This design was run with a modified .lib file in place of the original IHP SG13G2 PDK's. Gate delays, capacitances and power were changed (see the excerpt below), so these are not the results of the original IHP SG13G2. The PDK's .lef, .gds and wire RC files are unchanged.

### src/rtl/spi_pkg.sv
// -----------------------------------------------------------------------------
// spi_pkg
// Shared types and limits for the parametrised SPI master and its helpers.
//   spi_state_e : transfer FSM states (IDLE, SETUP, XFER, HOLD, DONE)
//   spi_mode_t  : SPI mode pair {cpol, cpha}
//   MAX_DATA_W / MAX_NUM_CS : upper bounds used to validate parameters
// -----------------------------------------------------------------------------
package spi_pkg;

    localparam int MAX_DATA_W = 32;
    localparam int MAX_NUM_CS = 16;

    typedef enum logic [2:0] {
        IDLE  = 3'd0,
        SETUP = 3'd1,
        XFER  = 3'd2,
        HOLD  = 3'd3,
        DONE  = 3'd4
    } spi_state_e;

    typedef struct packed {
        logic cpol;
        logic cpha;
    } spi_mode_t;

endpackage

### src/rtl/spi_master_param_if.sv
// -----------------------------------------------------------------------------
// spi_master_param_if
// Host handshake plus SPI pin bundle for spi_master_param.
//   Host side : start, tx_data, cs_sel, clk_div, cpol, cpha -> busy, done, rx_data
//   Pin side  : miso -> sclk, mosi, cs_n
// Optional macro SPI_LSB_FIRST_EN adds the lsb_first configuration input.
// modport master : the SPI master's view; modport slave : the opposite view.
// -----------------------------------------------------------------------------
interface spi_master_param_if #(
    parameter int DATA_W = 8,
    parameter int NUM_CS = 4,
    parameter int DIV_W  = 8
);
    localparam int CS_W = (NUM_CS > 1) ? $clog2(NUM_CS) : 1;

    logic              start;
    logic [DATA_W-1:0] tx_data;
    logic [CS_W-1:0]   cs_sel;
    logic [DIV_W-1:0]  clk_div;
    logic              cpol;
    logic              cpha;
`ifdef SPI_LSB_FIRST_EN
    logic              lsb_first;
`endif
    logic              miso;
    logic              busy;
    logic              done;
    logic [DATA_W-1:0] rx_data;
    logic              sclk;
    logic              mosi;
    logic [NUM_CS-1:0] cs_n;

`ifdef SPI_LSB_FIRST_EN
    modport master (
        input  start, tx_data, cs_sel, clk_div, cpol, cpha, lsb_first, miso,
        output busy, done, rx_data, sclk, mosi, cs_n
    );
    modport slave (
        output start, tx_data, cs_sel, clk_div, cpol, cpha, lsb_first, miso,
        input  busy, done, rx_data, sclk, mosi, cs_n
    );
`else
    modport master (
        input  start, tx_data, cs_sel, clk_div, cpol, cpha, miso,
        output busy, done, rx_data, sclk, mosi, cs_n
    );
    modport slave (
        output start, tx_data, cs_sel, clk_div, cpol, cpha, miso,
        input  busy, done, rx_data, sclk, mosi, cs_n
    );
`endif

endinterface

### src/rtl/spi_clk_tick.sv
// -----------------------------------------------------------------------------
// spi_clk_tick
// Reloadable down-counter producing a one-cycle tick every i_div+1 enabled
// cycles. Reusable for SCLK generation and for slave-side oversampling.
//   clk, reset : system clock, synchronous active-high reset
//   i_load     : force-load the counter with i_div (priority over i_en)
//   i_en       : count enable; the counter reloads from i_div when it ticks
//   i_div      : reload value
//   o_tick     : high for one cycle while enabled and the count is zero
// -----------------------------------------------------------------------------
module spi_clk_tick #(
    parameter int DIV_W = 8
) (
    input  logic             clk,
    input  logic             reset,
    input  logic             i_load,
    input  logic             i_en,
    input  logic [DIV_W-1:0] i_div,
    output logic             o_tick
);
    localparam logic [DIV_W-1:0] CNT_ONE = DIV_W'(1);

    logic [DIV_W-1:0] r_cnt;

    assign o_tick = i_en & (r_cnt == '0);

    // Down-counter: load, reload on zero, otherwise decrement while enabled.
    always_ff @(posedge clk) begin
        if (reset) begin
            r_cnt <= '0;
        end else if (i_load) begin
            r_cnt <= i_div;
        end else if (i_en) begin
            if (r_cnt == '0) begin
                r_cnt <= i_div;
            end else begin
                r_cnt <= r_cnt - CNT_ONE;
            end
        end else begin
            r_cnt <= r_cnt;
        end
    end

endmodule

### src/rtl/spi_master_param.sv
// -----------------------------------------------------------------------------
// spi_master_param
// Parametrised SPI master: runtime CPOL/CPHA, programmable SCLK divider,
// DATA_W-bit transfers, one-hot active-low chip selects for NUM_CS slaves.
//   clk, reset : system clock, synchronous active-high reset
//   bus        : spi_master_param_if.master (host handshake + SPI pins)
// Optional macro SPI_LSB_FIRST_EN: adds bus.lsb_first, latched on start;
// when set, bit 0 goes out first and rx_data is returned in natural order.
// The interface instance must carry the same DATA_W/NUM_CS/DIV_W values.
// -----------------------------------------------------------------------------
module spi_master_param
    import spi_pkg::*;
#(
    parameter int DATA_W = 8,
    parameter int NUM_CS = 4,
    parameter int DIV_W  = 8
) (
    input  logic               clk,
    input  logic               reset,
    spi_master_param_if.master bus
);
    localparam int CS_W   = (NUM_CS > 1) ? $clog2(NUM_CS) : 1;
    localparam int EDGE_W = $clog2(2 * DATA_W);
    localparam logic [EDGE_W-1:0] LAST_EDGE = EDGE_W'(2 * DATA_W - 1);
    localparam logic [EDGE_W-1:0] EDGE_ONE  = EDGE_W'(1);

    // Reject out-of-range parameters at elaboration.
    if (DATA_W < 2 || DATA_W > MAX_DATA_W) begin : g_bad_data_w
        $error("spi_master_param: DATA_W out of range");
    end
    if (NUM_CS < 1 || NUM_CS > MAX_NUM_CS) begin : g_bad_num_cs
        $error("spi_master_param: NUM_CS out of range");
    end

    // Active-low one-hot decode; selects beyond NUM_CS leave every line high.
    function automatic logic [NUM_CS-1:0] cs_decode(input logic [CS_W-1:0] sel);
        logic [NUM_CS-1:0] v;
        for (int i = 0; i < NUM_CS; i++) begin
            v[i] = (sel != CS_W'(i));
        end
        return v;
    endfunction

    function automatic logic next_bit(input logic [DATA_W-1:0] sh, input logic lsb);
        return lsb ? sh[0] : sh[DATA_W-1];
    endfunction

    function automatic logic [DATA_W-1:0] shift_out(input logic [DATA_W-1:0] sh, input logic lsb);
        return lsb ? {1'b0, sh[DATA_W-1:1]} : {sh[DATA_W-2:0], 1'b0};
    endfunction

    // LSB-first words fill from the top so the final word is in natural order.
    function automatic logic [DATA_W-1:0] shift_in(input logic [DATA_W-1:0] sh, input logic lsb,
                                                   input logic b);
        return lsb ? {b, sh[DATA_W-1:1]} : {sh[DATA_W-2:0], b};
    endfunction

    spi_state_e        r_state;
    spi_mode_t         r_mode;
    logic [DIV_W-1:0]  r_div;
    logic [DATA_W-1:0] r_tx_sh;
    logic [DATA_W-1:0] r_rx_sh;
    logic [EDGE_W-1:0] r_edge_cnt;
    logic              r_busy;
    logic              r_done;
    logic [DATA_W-1:0] r_rx_data;
    logic              r_sclk;
    logic              r_mosi;
    logic [NUM_CS-1:0] r_cs_n;

    logic              w_accept;
    logic              w_tick;
    logic              w_tick_en;
    logic [DIV_W-1:0]  w_div;
    logic              w_lsb_in;
    logic              w_lsb;
    logic              w_leading;
    logic              w_sample;
    logic              w_last_edge;

`ifdef SPI_LSB_FIRST_EN
    logic r_lsb;
    assign w_lsb_in = bus.lsb_first;
    assign w_lsb    = r_lsb;

    // Bit-order selection is latched with the rest of the configuration.
    always_ff @(posedge clk) begin
        if (reset) begin
            r_lsb <= 1'b0;
        end else if (w_accept) begin
            r_lsb <= bus.lsb_first;
        end else begin
            r_lsb <= r_lsb;
        end
    end
`else
    assign w_lsb_in = 1'b0;
    assign w_lsb    = 1'b0;
`endif

    assign w_accept    = bus.start & ((r_state == IDLE) | (r_state == DONE));
    assign w_tick_en   = (r_state == SETUP) | (r_state == XFER) | (r_state == HOLD);
    assign w_div       = w_accept ? bus.clk_div : r_div;
    // Even edge indices move sclk away from cpol (leading edges).
    assign w_leading   = (r_edge_cnt[0] == 1'b0);
    assign w_sample    = r_mode.cpha ? ~w_leading : w_leading;
    assign w_last_edge = (r_edge_cnt == LAST_EDGE);

    spi_clk_tick #(.DIV_W(DIV_W)) u_tick (
        .clk    (clk),
        .reset  (reset),
        .i_load (w_accept),
        .i_en   (w_tick_en),
        .i_div  (w_div),
        .o_tick (w_tick)
    );

    // Transfer FSM with registered outputs, shift registers and CS decode.
    always_ff @(posedge clk) begin
        if (reset) begin
            r_state    <= IDLE;
            r_mode     <= '0;
            r_div      <= '0;
            r_tx_sh    <= '0;
            r_rx_sh    <= '0;
            r_edge_cnt <= '0;
            r_busy     <= 1'b0;
            r_done     <= 1'b0;
            r_rx_data  <= '0;
            r_sclk     <= 1'b0;
            r_mosi     <= 1'b0;
            r_cs_n     <= '1;
        end else begin
            r_done <= 1'b0;
            case (r_state)
                IDLE, DONE: begin
                    r_sclk <= bus.cpol;
                    r_busy <= 1'b0;
                    r_cs_n <= '1;
                    if (bus.start) begin
                        r_state    <= SETUP;
                        r_busy     <= 1'b1;
                        r_cs_n     <= cs_decode(bus.cs_sel);
                        r_mode     <= '{cpol: bus.cpol, cpha: bus.cpha};
                        r_div      <= bus.clk_div;
                        r_edge_cnt <= '0;
                        r_rx_sh    <= '0;
                        // CPHA=0 presents the first bit before the first edge.
                        if (!bus.cpha) begin
                            r_mosi  <= next_bit(bus.tx_data, w_lsb_in);
                            r_tx_sh <= shift_out(bus.tx_data, w_lsb_in);
                        end else begin
                            r_tx_sh <= bus.tx_data;
                        end
                    end else begin
                        r_state <= IDLE;
                    end
                end
                SETUP: begin
                    if (w_tick) begin
                        r_state <= XFER;
                    end
                end
                XFER: begin
                    if (w_tick) begin
                        r_sclk     <= ~r_sclk;
                        r_edge_cnt <= r_edge_cnt + EDGE_ONE;
                        if (w_sample) begin
                            r_rx_sh <= shift_in(r_rx_sh, w_lsb, bus.miso);
                        end else if (!w_last_edge) begin
                            r_mosi  <= next_bit(r_tx_sh, w_lsb);
                            r_tx_sh <= shift_out(r_tx_sh, w_lsb);
                        end
                        if (w_last_edge) begin
                            r_state <= HOLD;
                        end
                    end
                end
                HOLD: begin
                    r_sclk <= r_mode.cpol;
                    if (w_tick) begin
                        r_state   <= DONE;
                        r_busy    <= 1'b0;
                        r_done    <= 1'b1;
                        r_rx_data <= r_rx_sh;
                        r_cs_n    <= '1;
                    end
                end
                default: begin
                    r_state <= IDLE;
                    r_busy  <= 1'b0;
                    r_cs_n  <= '1;
                end
            endcase
        end
    end

    assign bus.busy    = r_busy;
    assign bus.done    = r_done;
    assign bus.rx_data = r_rx_data;
    assign bus.sclk    = r_sclk;
    assign bus.mosi    = r_mosi;
    assign bus.cs_n    = r_cs_n;

endmodule

### src/flat_wrapper.sv
// flat-port wrapper written by rule: the top's interface ports become plain ports
module spi_master_param_flat import spi_pkg::*;
#(
    parameter int DATA_W = 8,
    parameter int NUM_CS = 4,
    parameter int DIV_W  = 8
)
  (clk, reset, bus_start, bus_tx_data, bus_cs_sel, bus_clk_div, bus_cpol, bus_cpha, bus_miso, bus_busy, bus_done, bus_rx_data, bus_sclk, bus_mosi, bus_cs_n);
  spi_master_param_if #(.DATA_W(DATA_W), .NUM_CS(NUM_CS), .DIV_W(DIV_W)) bus_i ();
  input  logic clk;
  input  logic reset;
  input wire logic [$bits(bus_i.start)-1:0] bus_start;
  input wire logic [$bits(bus_i.tx_data)-1:0] bus_tx_data;
  input wire logic [$bits(bus_i.cs_sel)-1:0] bus_cs_sel;
  input wire logic [$bits(bus_i.clk_div)-1:0] bus_clk_div;
  input wire logic [$bits(bus_i.cpol)-1:0] bus_cpol;
  input wire logic [$bits(bus_i.cpha)-1:0] bus_cpha;
  input wire logic [$bits(bus_i.miso)-1:0] bus_miso;
  output wire logic [$bits(bus_i.busy)-1:0] bus_busy;
  output wire logic [$bits(bus_i.done)-1:0] bus_done;
  output wire logic [$bits(bus_i.rx_data)-1:0] bus_rx_data;
  output wire logic [$bits(bus_i.sclk)-1:0] bus_sclk;
  output wire logic [$bits(bus_i.mosi)-1:0] bus_mosi;
  output wire logic [$bits(bus_i.cs_n)-1:0] bus_cs_n;
  assign bus_i.start = bus_start;
  assign bus_i.tx_data = bus_tx_data;
  assign bus_i.cs_sel = bus_cs_sel;
  assign bus_i.clk_div = bus_clk_div;
  assign bus_i.cpol = bus_cpol;
  assign bus_i.cpha = bus_cpha;
  assign bus_i.miso = bus_miso;
  assign bus_busy = bus_i.busy;
  assign bus_done = bus_i.done;
  assign bus_rx_data = bus_i.rx_data;
  assign bus_sclk = bus_i.sclk;
  assign bus_mosi = bus_i.mosi;
  assign bus_cs_n = bus_i.cs_n;
  spi_master_param #(.DATA_W(DATA_W), .NUM_CS(NUM_CS), .DIV_W(DIV_W)) u_core (.clk(clk), .reset(reset), .bus(bus_i));
endmodule
### config.mk
export PLATFORM = ihp-sg13g2
export DESIGN_NAME = spi_master_param_flat
export DESIGN_NICKNAME = d
export VERILOG_FILES = /design/src/rtl/spi_pkg.sv /design/src/rtl/spi_master_param_if.sv /design/src/rtl/spi_clk_tick.sv /design/src/rtl/spi_master_param.sv /design/src/flat_wrapper.sv
export SDC_FILE = /design/constraint.sdc
export NUM_CORES = 1
export LEC_CHECK = 0
export BUFFER_PORTS_ARGS = -buffer_cell sg13g2_buf_2
export CORE_MARGIN = 24
export CORE_UTILIZATION = 40
export CTS_CLUSTER_SIZE = 4
export DETAILED_ROUTE_END_ITERATION = 12
export HOLD_SLACK_MARGIN = 0.05
export LIB_FILES = /design/modified/sg13g2_stdcell_typ_1p20V_25C.lib
export SKIP_CTS_REPAIR_TIMING = 1
export SYNTH_ARGS = -nofsm -noshare
export SYNTH_HDL_FRONTEND = slang
export SYNTH_SLANG_ARGS = --single-unit
### constraint.sdc
create_clock -name clk -period 2.9 [get_ports clk]
set_clock_uncertainty 0.1 [all_clocks]
set_input_delay 0.58 -clock clk [delete_from_list [all_inputs] [get_ports clk]]
set_output_delay 0.58 -clock clk [all_outputs]
set_load 0.03 [all_outputs]
### ihp-sg13g2_excerpts/config.mk
# Some lines of ihp-sg13g2/config.mk
# The design's config.mk overrides what is set with ?=.
export DONT_USE_CELLS += \
sg13g2_lgcp_1 \
sg13g2_sighold \
sg13g2_slgcp_1 \
sg13g2_dfrbp_2
export IO_PLACER_V ?= Metal2
export IO_PLACER_H ?= Metal3
export MIN_ROUTING_LAYER    ?= Metal2
export MAX_ROUTING_LAYER    ?= Metal5
### ihp-sg13g2_excerpts/tech.lef
# Some lines of ihp-sg13g2/lef/sg13g2_tech.lef
LAYER Metal2
  TYPE ROUTING ;
  DIRECTION VERTICAL ;
  PITCH 0.48 ;
  WIDTH 0.20 ;
END Metal2
LAYER Metal3
  TYPE ROUTING ;
  DIRECTION HORIZONTAL ;
  PITCH 0.42 ;
  WIDTH 0.20 ;
END Metal3
LAYER Metal4
  TYPE ROUTING ;
  DIRECTION VERTICAL ;
  PITCH 0.48 ;
  WIDTH 0.20 ;
END Metal4
LAYER Metal5
  TYPE ROUTING ;
  DIRECTION HORIZONTAL ;
  PITCH 0.42 ;
  WIDTH 0.20 ;
END Metal5
# Some lines of ihp-sg13g2/lef/sg13g2_stdcell.lef
SITE CoreSite
  CLASS CORE ;
  SIZE 0.48 BY 3.78 ;
END CoreSite
### ihp-sg13g2_excerpts/setRC.tcl
# Some lines of ihp-sg13g2/setRC.tcl
# kohm/um and pF/um, for estimates until the routed wires are extracted.
set_layer_rc -layer Metal2 -resistance 2.53519E-03 -capacitance 1.69121E-04
set_layer_rc -layer Metal3 -resistance 1.54329E-03 -capacitance 1.82832E-04
set_layer_rc -layer Metal4 -resistance 6.31424E-04 -capacitance 1.66454E-04
set_layer_rc -layer Metal5 -resistance 6.84051E-04 -capacitance 8.57431E-05
set_wire_rc -signal -resistance 2.07259E-03 -capacitance 1.73072E-04
set_wire_rc -clock -resistance 2.48603E-03 -capacitance 1.44812E-04
### ihp-sg13g2_excerpts/modified/cells.lib
/* Modified .lib (not the original IHP SG13G2 values) */
/* Excerpt of the modified library that the flow read. Cells: for some kinds of gate, the type with
   the most instances after synthesis. Some cells of the worst setup path after layout are included.
   Some of that path's arcs have their delay table, with only the index points near the path's slews
   and loads. Further tables are examples, with their first few index points only. Other cells,
   attributes and tables are omitted. */
/* /design/modified/sg13g2_stdcell_typ_1p20V_25C.lib (modified) */
library (sg13g2_stdcell_typ_1p20V_25C) {
  delay_model : table_lookup;
  capacitive_load_unit (1,pf);
  leakage_power_unit : "1pW";
  time_unit : "1ns";
  voltage_unit : "1V";
  nom_voltage : 1.2;
  power_lut_template (POWER_7x7ds1) {
    variable_1 : input_transition_time;
    variable_2 : total_output_net_capacitance;
  }
  lu_table_template (TIMING_DELAY_7x7ds1) {
    variable_1 : input_net_transition;
    variable_2 : total_output_net_capacitance;
  }
  power_lut_template (passive_POWER_7x1ds1) {
    variable_1 : input_transition_time;
  }
  cell (sg13g2_a21oi_1) {
    area : 9.072;
    cell_leakage_power : 201.48;
    pin (Y) {
      direction : "output";
      function : "!((A1*A2)+B1)";
      timing () {
        related_pin : "A2";
        timing_sense : negative_unate;
        timing_type : combinational;
        cell_rise (TIMING_DELAY_7x7ds1) {
          index_1 ("0.0186, 0.0966, 0.174");
          index_2 ("0.001, 0.0234");
          values ( \
            "0.0318684, 0.108142", \
            "0.0482122, 0.127389", \
            "0.0580789, 0.143536" \
          );
        }
      }
      internal_power () {
        related_pin : "B1";
        rise_power (POWER_7x7ds1) {
          index_1 ("0.0186, 0.0966, 0.174");
          index_2 ("0.001, 0.0234");
          values ( \
            "0.00244731, 0.00293559", \
            "0.00238244, 0.00266401", \
            "0.00255049, 0.00258047" \
          );
        }
      }
    }
    pin (A1) {
      direction : "input";
      capacitance : 0.00286322;
    }
    pin (A2) {
      direction : "input";
      capacitance : 0.00289702;
    }
    pin (B1) {
      direction : "input";
      capacitance : 0.00273438;
    }
  }
  cell (sg13g2_and2_1) {
    area : 9.072;
    cell_leakage_power : 196.782;
    pin (X) {
      direction : "output";
      function : "(A*B)";
      timing () {
        related_pin : "A";
        timing_sense : positive_unate;
        timing_type : combinational;
        cell_rise (TIMING_DELAY_7x7ds1) {
          index_1 ("0.0186, 0.0966, 0.174");
          index_2 ("0.001, 0.0234, 0.039");
          values ( \
            "0.0550269, 0.112118, 0.148392", \
            "0.0817444, 0.139643, 0.175854", \
            "0.0992771, 0.157862, 0.19426" \
          );
        }
      }
    }
    pin (A) {
      direction : "input";
      capacitance : 0.00269511;
    }
    pin (B) {
      direction : "input";
      capacitance : 0.00268829;
    }
  }
  cell (sg13g2_buf_1) {
    area : 7.2576;
    cell_leakage_power : 196.364;
    pin (X) {
      direction : "output";
      function : "A";
      timing () {
        related_pin : "A";
        timing_sense : positive_unate;
        timing_type : combinational;
        cell_rise (TIMING_DELAY_7x7ds1) {
          index_1 ("0.0966, 0.174, 0.3294");
          index_2 ("0.0234, 0.039");
          values ( \
            "0.105952, 0.136941", \
            "0.121253, 0.152184", \
            "0.14392, 0.174792" \
          );
        }
      }
    }
    pin (A) {
      direction : "input";
      capacitance : 0.00228602;
    }
  }
  cell (sg13g2_dfrbpq_1) {
    area : 48.9888;
    cell_leakage_power : 1148.66;
    pin (Q) {
      direction : "output";
      function : "IQ";
      timing () {
        related_pin : "CLK";
        timing_sense : non_unate;
        timing_type : rising_edge;
        cell_fall (TIMING_DELAY_7x7ds1) {
          index_1 ("0.0186, 0.0966, 0.174");
          index_2 ("0.001, 0.0234, 0.039");
          values ( \
            "0.0894853, 0.121288, 0.141364", \
            "0.111299, 0.143175, 0.16333", \
            "0.125963, 0.157822, 0.177955" \
          );
        }
      }
    }
    pin (CLK) {
      direction : "input";
      capacitance : 0.00329592;
      internal_power () {
        rise_power (passive_POWER_7x1ds1) {
          index_1 ("0.0186, 0.0966, 0.174");
          values ( \
            "0.00806416, 0.00778216, 0.00780144" \
          );
        }
      }
    }
    pin (D) {
      direction : "input";
      capacitance : 0.00168935;
    }
    pin (RESET_B) {
      direction : "input";
      capacitance : 0.00605313;
    }
    ff (IQ,IQN) {
      clear : "RESET_B'";
      clocked_on : "CLK";
      next_state : "D";
    }
  }
  cell (sg13g2_inv_1) {
    area : 5.4432;
    cell_leakage_power : 100.805;
    pin (Y) {
      direction : "output";
      function : "!(A)";
      timing () {
        related_pin : "A";
        timing_sense : negative_unate;
        timing_type : combinational;
        cell_rise (TIMING_DELAY_7x7ds1) {
          index_1 ("0.0186, 0.0966");
          index_2 ("0.001, 0.0234");
          values ( \
            "0.0125445, 0.0517871", \
            "0.0242984, 0.0777012" \
          );
        }
      }
    }
    pin (A) {
      direction : "input";
      capacitance : 0.00295347;
    }
  }
  cell (sg13g2_mux2_1) {
    area : 18.144;
    cell_leakage_power : 401.533;
    pin (X) {
      direction : "output";
      function : "(!S*A0)+(S*A1)";
      timing () {
        related_pin : "A0";
        timing_sense : positive_unate;
        timing_type : combinational;
        cell_rise (TIMING_DELAY_7x7ds1) {
          index_1 ("0.0186, 0.0966, 0.174");
          index_2 ("0.001, 0.0234, 0.039");
          values ( \
            "0.0536561, 0.101618, 0.131766", \
            "0.0777754, 0.125964, 0.156177", \
            "0.0941884, 0.142983, 0.173293" \
          );
        }
      }
    }
    pin (A0) {
      direction : "input";
      capacitance : 0.00316983;
    }
    pin (A1) {
      direction : "input";
      capacitance : 0.00328846;
    }
    pin (S) {
      direction : "input";
      capacitance : 0.00575735;
    }
  }
  cell (sg13g2_nand2_1) {
    area : 7.2576;
    cell_leakage_power : 100.745;
    pin (Y) {
      direction : "output";
      function : "!(A*B)";
      internal_power () {
        related_pin : "B";
        rise_power (POWER_7x7ds1) {
          index_1 ("0.0186, 0.0966, 0.174");
          index_2 ("0.001, 0.0234");
          values ( \
            "0.00164961, 0.00177438", \
            "0.0015206, 0.00165926", \
            "0.00161898, 0.00160711" \
          );
        }
      }
    }
    pin (A) {
      direction : "input";
      capacitance : 0.0034054;
    }
    pin (B) {
      direction : "input";
      capacitance : 0.00351418;
    }
  }
  cell (sg13g2_nand4_1) {
    area : 10.8864;
    pin (Y) {
      direction : "output";
      function : "!(A*B*C*D)";
      timing () {
        related_pin : "D";
        timing_sense : negative_unate;
        timing_type : combinational;
        cell_fall (TIMING_DELAY_7x7ds1) {
          index_1 ("0.0186, 0.0966, 0.174, 0.3294, 0.6408");
          index_2 ("0.001, 0.0234, 0.039");
          values ( \
            "0.066365, 0.208712, 0.306751", \
            "0.0870352, 0.231988, 0.330316", \
            "0.1012, 0.250749, 0.349507", \
            "0.121992, 0.283212, 0.384454", \
            "0.150107, 0.337902, 0.446081" \
          );
        }
      }
    }
    pin (A) {
      direction : "input";
      capacitance : 0.00338782;
    }
    pin (B) {
      direction : "input";
      capacitance : 0.0035522;
    }
    pin (C) {
      direction : "input";
      capacitance : 0.0035743;
    }
    pin (D) {
      direction : "input";
      capacitance : 0.00353922;
    }
  }
  cell (sg13g2_nor2_1) {
    area : 7.2576;
    cell_leakage_power : 148.433;
    pin (Y) {
      direction : "output";
      function : "!(A+B)";
    }
    pin (A) {
      direction : "input";
      capacitance : 0.00392248;
    }
    pin (B) {
      direction : "input";
      capacitance : 0.00376559;
    }
  }
  cell (sg13g2_nor4_2) {
    area : 21.7728;
    pin (Y) {
      direction : "output";
      function : "!(A+B+C+D)";
      timing () {
        related_pin : "A";
        timing_sense : negative_unate;
        timing_type : combinational;
        cell_rise (TIMING_DELAY_7x7ds1) {
          index_1 ("0.0186, 0.0966, 0.174");
          index_2 ("0.001, 0.0468");
          values ( \
            "0.0945234, 0.328197", \
            "0.116161, 0.350302", \
            "0.130317, 0.366906" \
          );
        }
      }
    }
    pin (A) {
      direction : "input";
      capacitance : 0.00742896;
    }
    pin (B) {
      direction : "input";
      capacitance : 0.00737514;
    }
    pin (C) {
      direction : "input";
      capacitance : 0.00731696;
    }
    pin (D) {
      direction : "input";
      capacitance : 0.00713882;
    }
  }
  cell (sg13g2_o21ai_1) {
    area : 9.072;
    cell_leakage_power : 291.272;
    pin (Y) {
      direction : "output";
      function : "!((A1+A2)*B1)";
      timing () {
        related_pin : "A1";
        timing_sense : negative_unate;
        timing_type : combinational;
        cell_rise (TIMING_DELAY_7x7ds1) {
          index_1 ("0.0186, 0.0966, 0.174");
          index_2 ("0.001, 0.0234, 0.039");
          values ( \
            "0.0387681, 0.129704, 0.191971", \
            "0.055302, 0.148499, 0.21093", \
            "0.0660527, 0.164584, 0.227243" \
          );
        }
      }
    }
    pin (A1) {
      direction : "input";
      capacitance : 0.00380985;
    }
    pin (A2) {
      direction : "input";
      capacitance : 0.00377488;
    }
    pin (B1) {
      direction : "input";
      capacitance : 0.00362688;
    }
  }
  cell (sg13g2_or2_1) {
    area : 9.072;
    cell_leakage_power : 224.045;
    pin (X) {
      direction : "output";
      function : "(A+B)";
      timing () {
        related_pin : "A";
        timing_sense : positive_unate;
        timing_type : combinational;
        cell_rise (TIMING_DELAY_7x7ds1) {
          index_1 ("0.0186, 0.0966");
          index_2 ("0.001, 0.0234");
          values ( \
            "0.0462207, 0.10032", \
            "0.0766949, 0.131223" \
          );
        }
      }
    }
    pin (A) {
      direction : "input";
      capacitance : 0.00303656;
    }
    pin (B) {
      direction : "input";
      capacitance : 0.00282546;
    }
  }
  cell (sg13g2_tiehi) {
    area : 7.2576;
    cell_leakage_power : 88.2605;
    pin (L_HI) {
      direction : "output";
      function : "1";
    }
  }
  cell (sg13g2_xnor2_1) {
    area : 14.5152;
    cell_leakage_power : 416.801;
    pin (Y) {
      direction : "output";
      function : "!(A^B)";
      timing () {
        related_pin : "A";
        timing_sense : non_unate;
        timing_type : combinational;
        cell_rise (TIMING_DELAY_7x7ds1) {
          index_1 ("0.0186, 0.0966");
          index_2 ("0.001, 0.0234");
          values ( \
            "0.0326377, 0.111849", \
            "0.0491627, 0.13115" \
          );
        }
      }
    }
    pin (A) {
      direction : "input";
      capacitance : 0.00702724;
    }
    pin (B) {
      direction : "input";
      capacitance : 0.00636039;
    }
  }
}
Results with the modified .lib:
* The excerpt's cells in the synthesized netlist
** Instances and area
- dfrbpq_1 :: number 57, area of all instances 2792.4 um^2
- nand2_1 :: number 54, area of all instances 391.9 um^2
- a21oi_1 :: number 50, area of all instances 453.6 um^2
- o21ai_1 :: number 32, area of all instances 290.3 um^2
- mux2_1 :: number 17, area of all instances 308.4 um^2
- nor2_1 :: number 16, area of all instances 116.1 um^2
- buf_1 :: number 15, area of all instances 108.9 um^2
- nand4_1 :: number 13, area of all instances 141.5 um^2
- inv_1 :: number 9, area of all instances 49.0 um^2
- and2_1 :: number 5, area of all instances 45.4 um^2
- nor4_2 :: number 2, area of all instances 43.5 um^2
- xnor2_1 :: number 2, area of all instances 29.0 um^2
- or2_1 :: number 2, area of all instances 18.1 um^2
- tiehi :: number 1, area of all instances 7.3 um^2
- other types (17) :: number 52, area of all instances 567.7 um^2
- total :: number 327, area of all instances 5363.2 um^2

* Worst setup path after layout, arc by arc
Extracted parasitics: loads include the wires, and delays are computed at the effective capacitance, not at the whole load.
** Launch
- Path type :: flip-flop to flip-flop
- Launch clock arrival :: 0.2236 ns
** Arcs
- dfrbpq_1 :: pins CLK -> Q, transitions rise -> fall, wire delay to the input 0.0000 ns, input transition 0.0207 ns, output load 0.0246 pF, arc delay 0.1233 ns
- nor4_2 :: pins A -> Y, transitions fall -> rise, wire delay to the input 0.0002 ns, input transition 0.0472 ns, output load 0.0335 pF, arc delay 0.2680 ns
- nand4_1 :: pins D -> Y, transitions rise -> fall, wire delay to the input 0.0008 ns, input transition 0.2784 ns, output load 0.0266 pF, arc delay 0.2930 ns
- a22oi_1 :: pins A2 -> Y, transitions fall -> rise, wire delay to the input 0.0004 ns, input transition 0.2580 ns, output load 0.0277 pF, arc delay 0.1778 ns
- buf_1 :: pins A -> X, transitions rise -> rise, wire delay to the input 0.0005 ns, input transition 0.1538 ns, output load 0.0318 pF, arc delay 0.1336 ns
- nand4_1 :: pins D -> Y, transitions rise -> fall, wire delay to the input 0.0003 ns, input transition 0.0963 ns, output load 0.0033 pF, arc delay 0.1018 ns
- a21oi_1 :: pins A2 -> Y, transitions fall -> rise, wire delay to the input 0.0000 ns, input transition 0.0675 ns, output load 0.0030 pF, arc delay 0.0491 ns
** At the end point
- Arrival :: 1.3725 ns
- Data required time :: 2.9542 ns
- Slack :: 1.5817 ns

Results with the modified .lib:
==> impl_metrics.py <==
metrics = {
    "outcome": {
        "outcome": "finished, violations left",
        "violations": "max-fanout violations",
    },
    "floorplanning": {
        "io_pins": 40,
        "fp.dieH_um": 164,
        "start_util": 0.423,
        "core_mm2": 0.0127,
        "n_tap_cell": 0,
        "dieArea_mm2": 0.0268,
        "row_count": 29,
        "die_x_um": 164,
    },
    "timing": {
        "maxSlewHeadroom": 0.870,
        "drv_slew": 0,
        "fin_hold_ws_ns": 0.0689,
        "max_clock_freq_ghz": 0.759,
        "setup_tns_ns": 0,
        "fin_crit_sh": 0.455,
        "fin_crit_ns": 1.32,
        "hold_viol_final": 0,
        "setup_violations": 0,
        "drv_fanout": 1,
        "worst_pin_slew_ns": 0.325,
        "rsz0062_at_grt": "no",
    },
    "clock_tree": {
        "clk_latency_ns": 0.22,
        "clock_sinks": 57,
        "clk_path_buf_depth": 2,
        "clk_pin_slew_ns": 0.02,
        "cts_root_buf": "buf_4",
        "h-tree-depth": 4,
        "cts_tree": "built",
        "cts-buffers-inserted": 17,
    },
    "finish": {
        "fill_cells": 753,
        "fin_nets": 471,
        "final_cell_mix": "dfrbpq_1, tiehi, nand2_1, a21oi_1, buf_2",
        "syn2layout_area_growth_pct": 23.5,
        "drive_gt1_frac": 0.150,
        "antenna_cells": 0,
    },
    "setup_path": {
        "cp-start-kind": "register",
        "r2r_start": "u_core.u_tick.r_cnt[4]$_SDFFE_PP0P_",
        "crit_start": "u_core.u_tick.r_cnt[4]$_SDFFE_PP0P_",
        "path_class": "register to register",
        "r2r_cells": 6,
        "end_kind": "register",
        "arrival_ns": 1.37,
        "cp_data_required_time_ns": 2.95,
        "crit_path_max_fanout": 8,
    },
    "placed_design": {
        "numPortBuffers": 39,
        "gp_congestion": 0.467,
        "hpwl_mm": 7.47,
    },
    "global_route": {
        "grt-ovfl-total": 0,
        "grt_first_pass_wirelength_mm": 15.7,
        "grt_max_degree": 17,
        "gr-usage-all-layers": 0.0520,
        "antenna_found_initial": 0,
        "grt_pass1_vias": 2591,
    },
    "logic_synthesis": {
        "yosysSeqAreaShare": 0.521,
        "yosys.area.top_type_share": 0.521,
        "syn_inst": 327,
        "ys_warn_count": 1,
        "post-synth-top-area-cell": "dfrbpq_1",
        "ys_types": 31,
        "ys_seq_elements": 57,
        "netlist_area_mm2": 0.00536,
        "avgSynthCellArea_um2": 16.4,
        "synthTopCellsByArea": "dfrbpq_1, a21oi_1, nand2_1, mux2_1, o21ai_1",
    },
    "routing": {
        "wl_mm": 9.77,
        "drt-metal2-wl_mm": 5.39,
        "drtPass1Iterations": 5,
        "num_vias": 2542,
        "drt-wirelength-per-cell_um": 21.6,
        "top_layer_used": "Metal5",
        "route.metal4.wl_um": 251,
        "drt_iter0_markers": 127,
        "drc": 0,
        "dr_wl_metal3_mm": 4.12,
        "via_per_inst": 5.62,
        "final_antenna_net_count": 0,
    },
    "worst_hold_path": {
        "hold_path_startpoint": "u_core.r_rx_sh[7]$_SDFFE_PP0P_",
        "whs_path_depth": 2,
        "hold_path_class": "register to register",
    },
    "power_and_ir_drop": {
        "ir_drop_v": 0.00628,
        "leakage_nw": 646,
        "powerDensity_mw_per_mm2": 337,
    },
    "run": {
        "maxCapViolCount": 0,
    },
}
## cell type report
| type | instances | area [um^2] | share of cell area |
|---|---|---|---|
| sequential | 57 | 2790 | 0.421 |
| inverter | 9 | 49.0 | 0.00739 |
| multi-input combinational | 240 | 2340 | 0.352 |
| timing repair buffer | 65 | 543 | 0.0819 |
| clock buffer | 24 | 494 | 0.0745 |
| tie | 57 | 414 | 0.0624 |
## final timing paths
kind	slack (ns)	end
hold / removal	0.07	u_core.r_rx_sh[7]$_SDFFE_PP0P_
hold reg to reg	0.07	u_core.r_rx_sh[7]$_SDFFE_PP0P_
setup reg to reg	1.58	u_core.r_tx_sh[0]$_SDFFE_PP0P_
setup / recovery	1.58	u_core.r_tx_sh[0]$_SDFFE_PP0P_
## cells in the mapped netlist
master and count:
or2_1 2, a221oi_1 3, nand2_1 54, o21ai_1 32, nor3_1 10, buf_1 15, nor2b_1 3, or3_1 1
nor4_1 2, and2_1 5, tiehi 1, nor4_2 2, buf_2 2, nand3_1 4, dfrbpq_1 57, a21oi_1 50
inv_1 9, nor2_2 2, mux2_1 17, buf_8 1, xor2_1 1, or4_1 1, xnor2_1 2, and4_1 2
nand3b_1 3, nand2_2 1, nand4_1 13, nand2b_1 9, a22oi_1 5, buf_4 2, nor2_1 16
## critical path: stages, from the launching register on
cell,delay [ns]
dfrbpq_1,0.12
nor4_2,0.27
nand4_1,0.29
a22oi_1,0.18
buf_1,0.13
nand4_1,0.10
a21oi_1,0.05
## through the flow
stage	total power [W]	util	setup slack, ns	instance area (um^2)	instances
6_report	0.00223	0.523	1.58	6630	452
3_3_place_gp	0.00160	0.484	1.54	6130	428
4_1_cts	0.00224	0.523	1.59	6630	452
5_1_grt	0.00237	0.523	1.43	6630	452
3_5_place_dp	0.00161	0.484	1.52	6130	428
2_1_floorplan	0.00147	-	1.75	5770	383
## state kept, by name (all words and copies together) (netlist names)
register,cells
u_core.bus.mosi,1
u_core.bus.cs_n,4
u_core.u_tick.r_cnt,8
u_core.r_tx_sh,8
u_core.r_mode,2
u_core.r_edge_cnt,4
u_core.r_state,3
u_core.bus.rx_data,8
u_core.bus.busy,1
u_core.bus.done,1
u_core.r_div,8
u_core.bus.sclk,1
u_core.r_rx_sh,8
## where the power goes
part	switching, W	internal (W)
Combinational	0.000417	0.000223
Clock	0.000255	0.000363
Sequential	0.0000786	0.000894
## cell families (layout without fill, tap and decap cells)
logic type / count (synthesis) / count (layout) / share of synthesized area
and+or+nand+nor: 130 / 130 / 0.213
AOI/OAI and AO/OA: 90 / 90 / 0.157
DFF: 57 / 57 / 0.521
buffers and inverters: 29 / 98 / 0.0426
muxes: 17 / 17 / 0.0575
xor gates and xnor gates: 3 / 3 / 0.00812
other: 1 / 57 / 0.00135
## layer usage
| layer | GRT usage | up-vias |
|---|---|---|
| Metal5 | 0 | - |
| Metal4 | 0 | 3 |
| Metal3 | 0.0824 | 40 |
| Metal2 | 0.131 | 1117 |
| Metal1 | - | 1382 |
Power figures use the tool's default switching activity.
